File: src/rtl/inst_word_encoder.sv
// ---------------------------------------------------------------------------
// inst_word_encoder
//   Transmit-side packer for the instruction-word decoder bus. Field tuples
//   (comp, inst, operand) are accepted over a valid/ready handshake and packed
//   into a 32-bit word with a 4-bit sequence stamp and a nibble-XOR checksum.
//   Packed words are buffered in a small FIFO whose head is a registered
//   output. Tuples carrying the reserved inst code complete their handshake
//   but are dropped, and err_illegal pulses for one cycle.
//
//   Word layout: [31:26] comp, [25:23] inst, [22:8] operand, [7:4] seq,
//                [3:0] chk = XOR of the seven nibbles of word[31:4].
//
// Ports
//   clk          rising-edge clock
//   rst          asynchronous active-high reset
//   in_valid     input tuple valid
//   in_ready     encoder can accept a tuple (FIFO not full, not in reset)
//   in_comp      6-bit comp field
//   in_inst      3-bit inst field
//   in_operand   15-bit operand payload
//   out_valid    out_word holds a packed word
//   out_ready    downstream accepts out_word
//   out_word     packed word (FIFO head, registered)
//   err_illegal  one-cycle pulse after a reserved-inst tuple was dropped
//   seq_now      sequence stamp the next stored word will carry
//   fifo_count   number of buffered words
// ---------------------------------------------------------------------------
module inst_word_encoder #(
    parameter int         DEPTH         = 2,
    parameter logic [2:0] RESERVED_INST = 3'b111
) (
    input  logic                      clk,
    input  logic                      rst,
    input  logic                      in_valid,
    output logic                      in_ready,
    input  logic [5:0]                in_comp,
    input  logic [2:0]                in_inst,
    input  logic [14:0]               in_operand,
    output logic                      out_valid,
    input  logic                      out_ready,
    output logic [31:0]               out_word,
    output logic                      err_illegal,
    output logic [3:0]                seq_now,
    output logic [$clog2(DEPTH):0]    fifo_count
);

    localparam int             PW      = $clog2(DEPTH);
    localparam int             CW      = PW + 1;
    localparam logic [CW-1:0]  DEPTH_C = CW'(DEPTH);
    localparam logic [CW-1:0]  ONE_C   = CW'(1);
    localparam logic [CW-1:0]  ZERO_C  = CW'(0);
    localparam logic [PW-1:0]  PTR_ONE = PW'(1);

    // XOR of the seven nibbles of the word body (bits [31:4]).
    function automatic logic [3:0] calc_chk(input logic [27:0] body);
        logic [3:0] c;
        c = 4'h0;
        for (int i = 0; i < 7; i++) begin
            c = c ^ body[4*i +: 4];
        end
        return c;
    endfunction

    logic [31:0]    mem [DEPTH];
    logic [PW-1:0]  wr_ptr;
    logic [PW-1:0]  rd_ptr;
    logic [PW-1:0]  rd_ptr_next;
    logic [CW-1:0]  count_after_pop;
    logic [CW-1:0]  count_next;
    logic [27:0]    new_body;
    logic [31:0]    new_word;
    logic [31:0]    head_next;
    logic           accept;
    logic           illegal;
    logic           push;
    logic           pop;

    // Handshake decode, word packing and next FIFO head selection.
    always_comb begin
        in_ready        = 1'b0;
        accept          = 1'b0;
        illegal         = 1'b0;
        push            = 1'b0;
        pop             = 1'b0;
        new_body        = 28'h0;
        new_word        = 32'h0;
        count_after_pop = fifo_count;
        count_next      = fifo_count;
        rd_ptr_next     = rd_ptr;
        head_next       = out_word;

        // in_ready looks only at occupancy, never at out_ready.
        if (!rst && (fifo_count < DEPTH_C)) begin
            in_ready = 1'b1;
        end else begin
            in_ready = 1'b0;
        end

        accept   = in_valid && in_ready;
        illegal  = (in_inst == RESERVED_INST);
        push     = accept && !illegal;
        pop      = out_valid && out_ready;
        new_body = {in_comp, in_inst, in_operand, seq_now};
        new_word = {new_body, calc_chk(new_body)};

        if (pop) begin
            count_after_pop = fifo_count - ONE_C;
            rd_ptr_next     = rd_ptr + PTR_ONE;
        end else begin
            count_after_pop = fifo_count;
            rd_ptr_next     = rd_ptr;
        end

        if (push) begin
            count_next = count_after_pop + ONE_C;
        end else begin
            count_next = count_after_pop;
        end

        // The word being written this edge is not yet readable from mem, so
        // when it becomes the head it is forwarded directly.
        if (count_next == ZERO_C) begin
            head_next = out_word;
        end else if (count_after_pop == ZERO_C) begin
            head_next = new_word;
        end else begin
            head_next = mem[rd_ptr_next];
        end
    end

    // FIFO storage, pointers, sequence counter and registered outputs.
    always_ff @(posedge clk or posedge rst) begin
        if (rst) begin
            for (int i = 0; i < DEPTH; i++) begin
                mem[i] <= 32'h0;
            end
            wr_ptr      <= '0;
            rd_ptr      <= '0;
            fifo_count  <= ZERO_C;
            seq_now     <= 4'h0;
            out_valid   <= 1'b0;
            out_word    <= 32'h0;
            err_illegal <= 1'b0;
        end else begin
            if (push) begin
                mem[wr_ptr] <= new_word;
                wr_ptr      <= wr_ptr + PTR_ONE;
                seq_now     <= seq_now + 4'd1;
            end else begin
                wr_ptr      <= wr_ptr;
                seq_now     <= seq_now;
            end
            rd_ptr      <= rd_ptr_next;
            fifo_count  <= count_next;
            out_valid   <= (count_next != ZERO_C);
            out_word    <= head_next;
            err_illegal <= accept && illegal;
        end
    end

endmodule

File: config.mk
export PLATFORM = ihp-sg13g2
export DESIGN_NAME = inst_word_encoder
export DESIGN_NICKNAME = d
export VERILOG_FILES = /design/src/rtl/inst_word_encoder.sv
export SDC_FILE = /design/constraint.sdc
export NUM_CORES = 1
export LEC_CHECK = 0
export CORE_UTILIZATION = 60
export DETAILED_ROUTE_END_ITERATION = 7
export DONT_BUFFER_PORTS = 1
export MAX_ROUTING_LAYER = Metal4
export PLACE_DENSITY = 0.85
export SLEW_MARGIN = 25
export SYNTH_ARGS = -nofsm -noshare
export SYNTH_HDL_FRONTEND = slang
export SYNTH_SLANG_ARGS = --single-unit
File: constraint.sdc
create_clock -name clk -period 3.7 [get_ports clk]
set_input_delay 0.74 -clock clk [delete_from_list [all_inputs] [get_ports clk]]
set_output_delay 0.74 -clock clk [all_outputs]
set_load 0.005 [all_outputs]
After elaboration in Yosys (flattened, before gate mapping)
Cells that the tools add are included.
{"block": "word_totals", "reg_bits": 106, "in_bits": 28, "out_inout_bits": 41, "word_cells": 49}
{"block": "classes", "addsub": 5, "order_cmp": 4, "eq_ne": 1, "mux": 11, "bitwise_logic": 8, "n_reduce_logical": 11}
{"cell": "2-to-1 mux 32 bit", "count": 5}
{"cell": "bitwise mux 64 bit", "count": 1}
{"cell": "demux 32 bit (select 1 bit)", "count": 1}
{"cell": "bitwise XOR 4 bit", "count": 6}
{"cell": "logical AND 1 bit", "count": 6}
{"cell": "adder 4 x 1 -> 4 bit, second input constant", "count": 1}
{"cell": ">= comparator 2 bit, second input constant", "count": 2}
{"cell": "zero test 2 bit", "count": 2}
{"cell": "2-to-1 mux 2 bit", "count": 2}
{"cell": "NOT 1 -> 2 bit", "count": 2}
{"cell": "== test 3 bit, second input constant", "count": 1}
{"cell": "adder 1 bit, second input constant", "count": 2}
{"cell": "adder 2 x 1 -> 2 bit, second input constant", "count": 1}
{"cell": "zero test 1 bit", "count": 2}
{"cell": "< comparator 2 x 1 -> 1 bit, second input constant", "count": 1}
{"cell": "< comparator 2 bit, second input constant", "count": 1}
{"cell": "2-to-1 mux 1 bit", "count": 2}
{"cell": "nonzero test 2 bit", "count": 1}
{"cell": "subtractor 2 x 1 -> 2 bit, second input constant", "count": 1}

Longest topological paths before layout
Gate-level depths: netlist of the first run.
{"block": "logic_depth", "ltp_word": 7, "mapped_depth": 8, "ltp_nobuf": 5}

Worst setup path after synthesis of the first run
OpenSTA, ideal clock, no wires.
{"block": "synth_timing", "kind": "input port to flip-flop", "from": "input port out_ready", "to": "register out_word[0]", "setup_time_ps": 122, "arrival_ps": 1495, "required_ps": 3578, "slack_ps": 2083, "path_stages": 7, "path_buffers": 2, "path_cell_list": "nand2_2 > xor2_1 > buf_8 > buf_16 > mux2_1 > mux2_1 > mux2_1"}
{"block": "synth_via", "elab_chain_len": 7, "word_cells_on_any_way": 12, "cone_classes": "add/sub: 1; mux: 7; bitwise: 1; reduce/logical: 3"}
{"item": "start, declared", "line": "40", "text": "input logic out_ready,"}
{"item": "logical AND 1 bit *", "line": "102", "text": "pop = out_valid && out_ready;"}
{"item": "parallel branches: the longest is 6 deep, another holds adder 2 x 1 -> 2 bit"}
{"item": "end signal, assigned", "line": "156", "text": "out_word <= head_next;"}
{"item": "end, declared", "line": "41", "text": "output logic [31:0] out_word,"}
Every way passes the cells marked *. The select of a mux whose other input is x is not followed.
A chain may end at the register's enable or synchronous reset.

Final worst setup path of the first run
{"block": "layout_timing", "from": "input port in_inst[2]", "to": "register mem[22] in the netlist's numbering"}
{"block": "layout_via", "elab_chain_len": 3}
{"item": "start, declared", "line": "37", "text": "input logic [2:0] in_inst,"}
{"item": "== test 3 bit", "line": "100", "text": "illegal = (in_inst == RESERVED_INST);"}
{"item": "zero test 1 bit", "line": "101", "text": "push = accept && !illegal;"}
{"item": "logical AND 1 bit", "line": "101"}
{"item": "end signal, assigned by index", "line": "146", "text": "mem[wr_ptr] <= new_word;"}
{"item": "end, declared", "line": "64", "text": "logic [31:0] mem [DEPTH];"}
Every way passes these cells.

==> impl_metrics.csv, run 1 <==
group,metric,value,unit
status,status,"finished with violations",
status,failed_checks,"fanout limit",
setup_path,required,3930,ps
place,gp_congestion,0.600,
routing,via_per_inst,6.79,
synth,synthMostInstantiatedCell,"mux2_1",
worst_hold_path,holdPathEnd,"mem[2]",
floorplan,die_y,161,um
synth,avgSynthCellArea,26.1,um^2
sta,slew_violations,0,
clock_tree,cts_hold_buf,0,
setup_path,critical_path.startpoint,"in_inst[2]",
grt,grt_pass1_vias,3054,
floorplan,rows,32,
power_and_ir_drop,power_density,476,nW/um^2
synth,yosys_warnings,1,
cells_and_area,drive_gt1_frac,0.0602,
sta,fin_crit_sh,0.548,
sta,tns,0,ps
place,port_buffers,0,
power_and_ir_drop,power.leakage,417,nW
setup_path,r2r_end,"out_word[5]",
synth,synth_flop_cell,"dfrbpq_1",
grt,grt_pass1_wl,22100,um
setup_path,endpoint_kind,"flop",
setup_path,worstSetupStartpointType,"input port",
synth,synth_nets,391,
routing,drt-total-wl,14000,um
cells_and_area,nNetsFinal,423,
grt,grt_start_max_net_pins,17,
routing,drt_pass1_iterations,4,
setup_path,r2r-start,"fifo_count[1]",
routing,wire_per_inst,35.1,um
floorplan,nWellTaps,0,
setup_path,critPathArrivalTime,2260,ps
synth,ys_seq_area_frac,0.549,
grt,grt_usage,0.107,
setup_path,r2r_slack,1890,ps
power_and_ir_drop,vdd_ir_drop_max,4.43,mV
grt,overflow,0,
synth,yosys.area.top_type,"dfrbpq_1",
cells_and_area,syn_to_final_growth,1.02,%
clock_tree,cts_max_path_buffers,2,
clock_tree,tritoncts,"done",
sta,setup_violations,0,
synth,ys_top_cells_by_count,"149 x mux2_1, 106 x dfrbpq_1, 25 x xnor2_1",
clock_tree,clkLatencyLatePin,350,ps
worst_hold_path,worstHoldStart,"mem[2]",
setup_path,critPathKind,"in -> reg",
routing,postRouteAntennaNets,0,
floorplan,initial_utilization,0.625,
sta,rsz0062_at_grt,"false",
clock_tree,path_clk_slew,40,ps
sta,hold_viol,0,
routing,vias,2709,
synth,synthDominantCellAreaShare,0.549,
flow_run,maxCapViolCount,0,
sta,tightestPinTransition,442,ps
synth,synthCells,363,
clock_tree,numCtsBuffers,17,
floorplan,die_w,161,um
synth,yosys.cell_types.count,24,
routing,dr.first_iter.drc_count,119,
sta,fin_skew,4.07,ps
setup_path,r2r_cells,7,
sta,finalHoldWorstSlack,287,ps
sta,relSlewSlack,0.824,
sta,fin_crit,2030,ps
floorplan,dieArea,25800,um^2
floorplan,core_area,15200,um^2
clock_tree,clock-sinks,106,
place,hpwlAfterDp,10600,um
synth,synthTopCellsByArea,"dfrbpq_1 55%, mux2_1 29%, buf_8 4.5%",
clock_tree,cts_max_level,4,
cells_and_area,fillers,693,
grt,antenna_found_initial,0,
routing,route.detailed.drc,0,
worst_hold_path,hp-class,"reg -> reg",
cells_and_area,utilization,0.631,
synth,synth-seq-cells,106,
sta,drv_fanout,1,
synth,syn_area,9470,um^2
worst_hold_path,whs_path_depth,2,
sta,fmax,0.494,GHz
clock_tree,ctsResizeCount,0,
floorplan,ios,69,
clock_tree,post-cts-setup-buffers,0,
cells_and_area,antenna_cells,0,
setup_path,crit_fanout,8,
clock_tree,cts-root-buf,"buf_4",
-- final cells by class --
type                            count  area, um^2  area share
Multi-Input combinational cell    226        3630       0.380
Clock buffer                       17         392      0.0410
Inverter                            3        16.3     0.00171
Timing Repair Buffer               41         298      0.0311
Clock inverter                      6        32.7     0.00342
Sequential cell                   106        5190       0.543
-- registers in the layout, summed over array words and instances (netlist names) --
name	cells
seq_now	4
err_illegal	1
mem	64
fifo_count	2
wr_ptr	1
out_valid	1
rd_ptr	1
out_word	32
-- layout by cell type, fill, tap and decap left out --
master / netlist / layout
xor2_1: 12 / 12
xnor2_1: 25 / 25
nor2_2: 1 / 1
nand3_1: 3 / 3
nand2b_1: 1 / 1
o21ai_1: 8 / 8
nand2_1: 11 / 11
nand2b_2: 1 / 1
nor2_1: 2 / 2
and2_1: 1 / 1
nand4_1: 2 / 2
inv_1: 3 / 9
mux2_1: 149 / 149
dfrbpq_1: 106 / 106
nor3_1: 1 / 1
mux2_2: 3 / 3
buf_4: 2 / 1
buf_8: 18 / 16
nand2_2: 2 / 2
nor2b_1: 1 / 1
a21oi_1: 2 / 2
and3_1: 1 / 1
buf_1: 5 / 41
-- logic make-up after synthesis --
kind of cell	after synthesis	share of synthesized area
AOI/OAI and AO/OA	10	0.00958
xor gates and xnor gates	37	0.0567
buffers and inverters	31	0.0679
DFF	106	0.549
muxes	152	0.292
and+or+nand+nor	27	0.0253
-- metal layers --
| layer | vias to the layer above | wire length, um | GRT usage |
|---|---|---|---|
| Metal5 | - | 0 | - |
| Metal2 | 1260 | 7730 | 0.198 |
| Metal3 | 35 | 6150 | 0.119 |
| Metal1 | 1414 | - | - |
| Metal4 | 0 | 139 | 0.000876 |
-- critical path, cell delays in order --
cell and delay [ps]:
nand3_1 160, and3_1 200, buf_1 170, nand2_2 90, buf_1 180, buf_1 240
buf_1 260, mux2_1 220
-- worst max-delay path by stage --
stage                        end  slack, ps
floorplan            err_illegal        930
global placement     out_word[2]       1350
detailed placement  out_word[24]       1320
CTS                      mem[22]       1690
global route         out_word[5]       1570
finish                   mem[22]       1670
-- metrics by stage --
step / setup WS [ps] / cell area, um^2 / total power (W) / std cells
floorplan: 930 / 9470 / 0.00394 / 363
global placement: 1350 / 9140 / 0.00395 / 376
detailed placement: 1320 / 9140 / 0.00399 / 376
CTS: 1690 / 9560 / 0.00459 / 399
global route: 1570 / 9560 / 0.00480 / 399
finish: 1670 / 9560 / 0.00455 / 399
-- power breakdown --
group          total (W)  switching [W]  internal (W)
Sequential       0.00257       0.000234       0.00234
Combinational    0.00138       0.000479      0.000898
Clock           0.000601       0.000269      0.000332
(Power assumes the default switching activity.)
==> run 2, diff against run 1 <==
--- a/config.mk
+++ b/config.mk
@@ -5,11 +5,11 @@
 export SDC_FILE = /design/constraint.sdc
 export NUM_CORES = 1
 export LEC_CHECK = 0
-export CORE_UTILIZATION = 60
+export CORE_UTILIZATION = 56
 export DETAILED_ROUTE_END_ITERATION = 7
 export DONT_BUFFER_PORTS = 1
 export MAX_ROUTING_LAYER = Metal4
-export PLACE_DENSITY = 0.85
+export PLACE_DENSITY = 0.84
 export SLEW_MARGIN = 25
 export SYNTH_ARGS = -nofsm -noshare
 export SYNTH_HDL_FRONTEND = slang
==> constraint.sdc (replaced) <==
create_clock -name clk -period 1.8 [get_ports clk]
set_input_delay 0.36 -clock clk [delete_from_list [all_inputs] [get_ports clk]]
set_output_delay 0.36 -clock clk [all_outputs]
set_load 0.005 [all_outputs]
==> run 2 against run 1 <==
Compared with the run above:
- the flow still finishes with violations (fanout limit)
- wire length up 5.0%
- first-iteration DRC count decreased by 8.4%
- global-route usage barely moved
- cell area increased by 1.2%
- total power grew 110%
- clock skew down 1.5 ps
- sequential share of layout area shrank 0.65 points
- critical path type is now reg -> reg
- largest cell class unchanged
==> impl_metrics.csv, run 2 (synthesized netlist as in run 1, its figures left out) <==
group,metric,value,unit
status,failed_checks,"fanout limit",
routing,dr.first_iter.drc_count,109,
clock_tree,path_clk_slew,40,ps
routing,drt_pass1_iterations,4,
sta,fin_crit,1410,ps
cells_and_area,top_register,"mem",
setup_path,path_common_cell,"a21oi_1",
clock_tree,cts_hold_buf,0,
setup_path,r2r_cells,7,
sta,rsz0062_at_grt,"false",
cells_and_area,final-seq-area,5190,um^2
place,gp_congestion,0.606,
setup_path,path_buf_inv,2,
power_and_ir_drop,power_density,980,nW/um^2
place,hpwlAfterDp,11000,um
setup_path,worstSetupStartpointType,"flop",
floorplan,rows,34,
routing,drt-total-wl,14700,um
floorplan,nWellTaps,0,
grt,grt_pass1_vias,3170,
sta,tightestPinTransition,246,ps
power_and_ir_drop,vdd_ir_drop_max,6.23,mV
cells_and_area,syn_to_final_growth,2.24,%
routing,wire_per_inst,36.0,um
sta,fin_crit_sh,0.786,
floorplan,ios,69,
grt,antenna_found_initial,0,
sta,setup_violations,0,
routing,vias,2804,
cells_and_area,antenna_cells,0,
setup_path,worst-path-stages,7,
cells_and_area,final_common_cell,"mux2_1",
sta,slew_violations,0,
routing,route.detailed.drc,0,
grt,grt_start_max_net_pins,17,
sta,hold_viol,0,
setup_path,required,2020,ps
setup_path,crit_fanout,8,
clock_tree,numCtsBuffers,17,
setup_path,slowest_delay,260,ps
clock_tree,cts-root-buf,"buf_4",
sta,relSlewSlack,0.902,
worst_hold_path,whs_path_depth,2,
grt,grt_usage,0.107,
floorplan,die_w,165,um
setup_path,cp_top_family,"simple AND/OR/NAND/NOR gates",
setup_path,endpoint_kind,"flop",
cells_and_area,multi_input_area,3630,um^2
setup_path,critPathArrivalTime,1640,ps
sta,fmax,0.707,GHz
cells_and_area,reg_top3,"mem (64), out_word (32), seq_now (4)",
sta,fin_skew,2.56,ps
worst_hold_path,hp-class,"in -> reg",
cells_and_area,layout.cells.most_common_list,"149 x mux2_1, 106 x dfrbpq_1, 36 x buf_1, 25 x xnor2_1, 17 x buf_8",
clock_tree,cts_max_level,4,
cells_and_area,fillers,808,
cells_and_area,design_area,9680,um^2
clock_tree,clock-sinks,106,
cells_and_area,nNetsFinal,433,
floorplan,core_area,16700,um^2
setup_path,crit_path_cell_trace,"nor2_2 -> and3_1 -> a21oi_1 -> a21oi_1 -> buf_1 -> buf_2 -> mux2_1",
setup_path,cp_slowest_cell,"and3_1",
grt,overflow,0,
clock_tree,tritoncts,"done",
status,status,"finished with violations",
clock_tree,clkLatencyLatePin,340,ps
floorplan,die_y,165,um
place,port_buffers,0,
floorplan,dieArea,27200,um^2
grt,grt_pass1_wl,23100,um
clock_tree,ctsResizeCount,0,
place,placed_area,9250,um^2
cells_and_area,drive_gt1_frac,0.0978,
flow_run,maxCapViolCount,0,
setup_path,critPathKind,"reg -> reg",
clock_tree,cts_max_path_buffers,2,
power_and_ir_drop,power.leakage,506,nW
routing,postRouteAntennaNets,0,
sta,tns,0,ps
routing,via_per_inst,6.86,
sta,drv_fanout,1,
cells_and_area,largest_reg_flops,64,
clock_tree,post-cts-setup-buffers,0,
floorplan,initial_utilization,0.568,
-- run 2: cell types whose count changed in the layout (fill, tap and decap cells not counted), sizes merged --
| cell | change |
|---|---|
| buf | +10 |
-- run 2: worst register-to-register path, stage by stage (launching register included) --
cell	delay [ps]
dfrbpq_1	220
nor2_2	120
and3_1	260
a21oi_1	70
a21oi_1	100
buf_1	150
buf_2	190
mux2_1	190
-- run 2: stage by stage --
stage                     utilization  setup WS (ps)  hold WS (ps)  total power [W]  cells
final                           0.581            386           132          0.00949    409
after global routing            0.581            256           109          0.00996    409
after CTS                       0.581            382           122          0.00955    409
after detailed placement        0.556            284           276          0.00828    386
after global placement          0.556            294           270          0.00819    386
after floorplan                     -            304           262          0.00809    363
-- run 2: report_power, final --
part | switching, W | total (W) | internal [W]
clock | 0.000558 | 0.00124 | 0.000681
sequential | 0.000486 | 0.00529 | 0.00481
combinational | 0.00105 | 0.00295 | 0.00191
total | 0.00209 | 0.00949 | 0.00740
-- run 2: layout make-up --
cell class                      instances  area share
Clock buffer                           17      0.0405
Timing Repair Buffer                   51      0.0426
Inverter                                3     0.00187
Multi-Input combinational cell        226       0.375
Clock inverter                          6     0.00337
Sequential cell                       106       0.537
-- run 2: metal layers --
| metal | global-route usage | wire length, um | part of all wire |
|---|---|---|---|
| Metal3 | 0.117 | 6380 | 0.43 |
| Metal5 | - | 0 | 0 |
| Metal2 | 0.200 | 8260 | 0.56 |
| Metal4 | 0 | 78 | 0.0053 |
-- run 2: final timing paths --
| path | start | to | slack, ps |
|---|---|---|---|
| min in group asynchronous | rst | seq_now[2] | 190 |
| max | fifo_count[1] | out_word[30] | 390 |
| max in group asynchronous | rst | mem[24] | 1050 |
| max reg2reg | fifo_count[1] | out_word[30] | 390 |
| min | in_valid | err_illegal | 130 |
| min reg2reg | mem[0] | mem[0] | 290 |
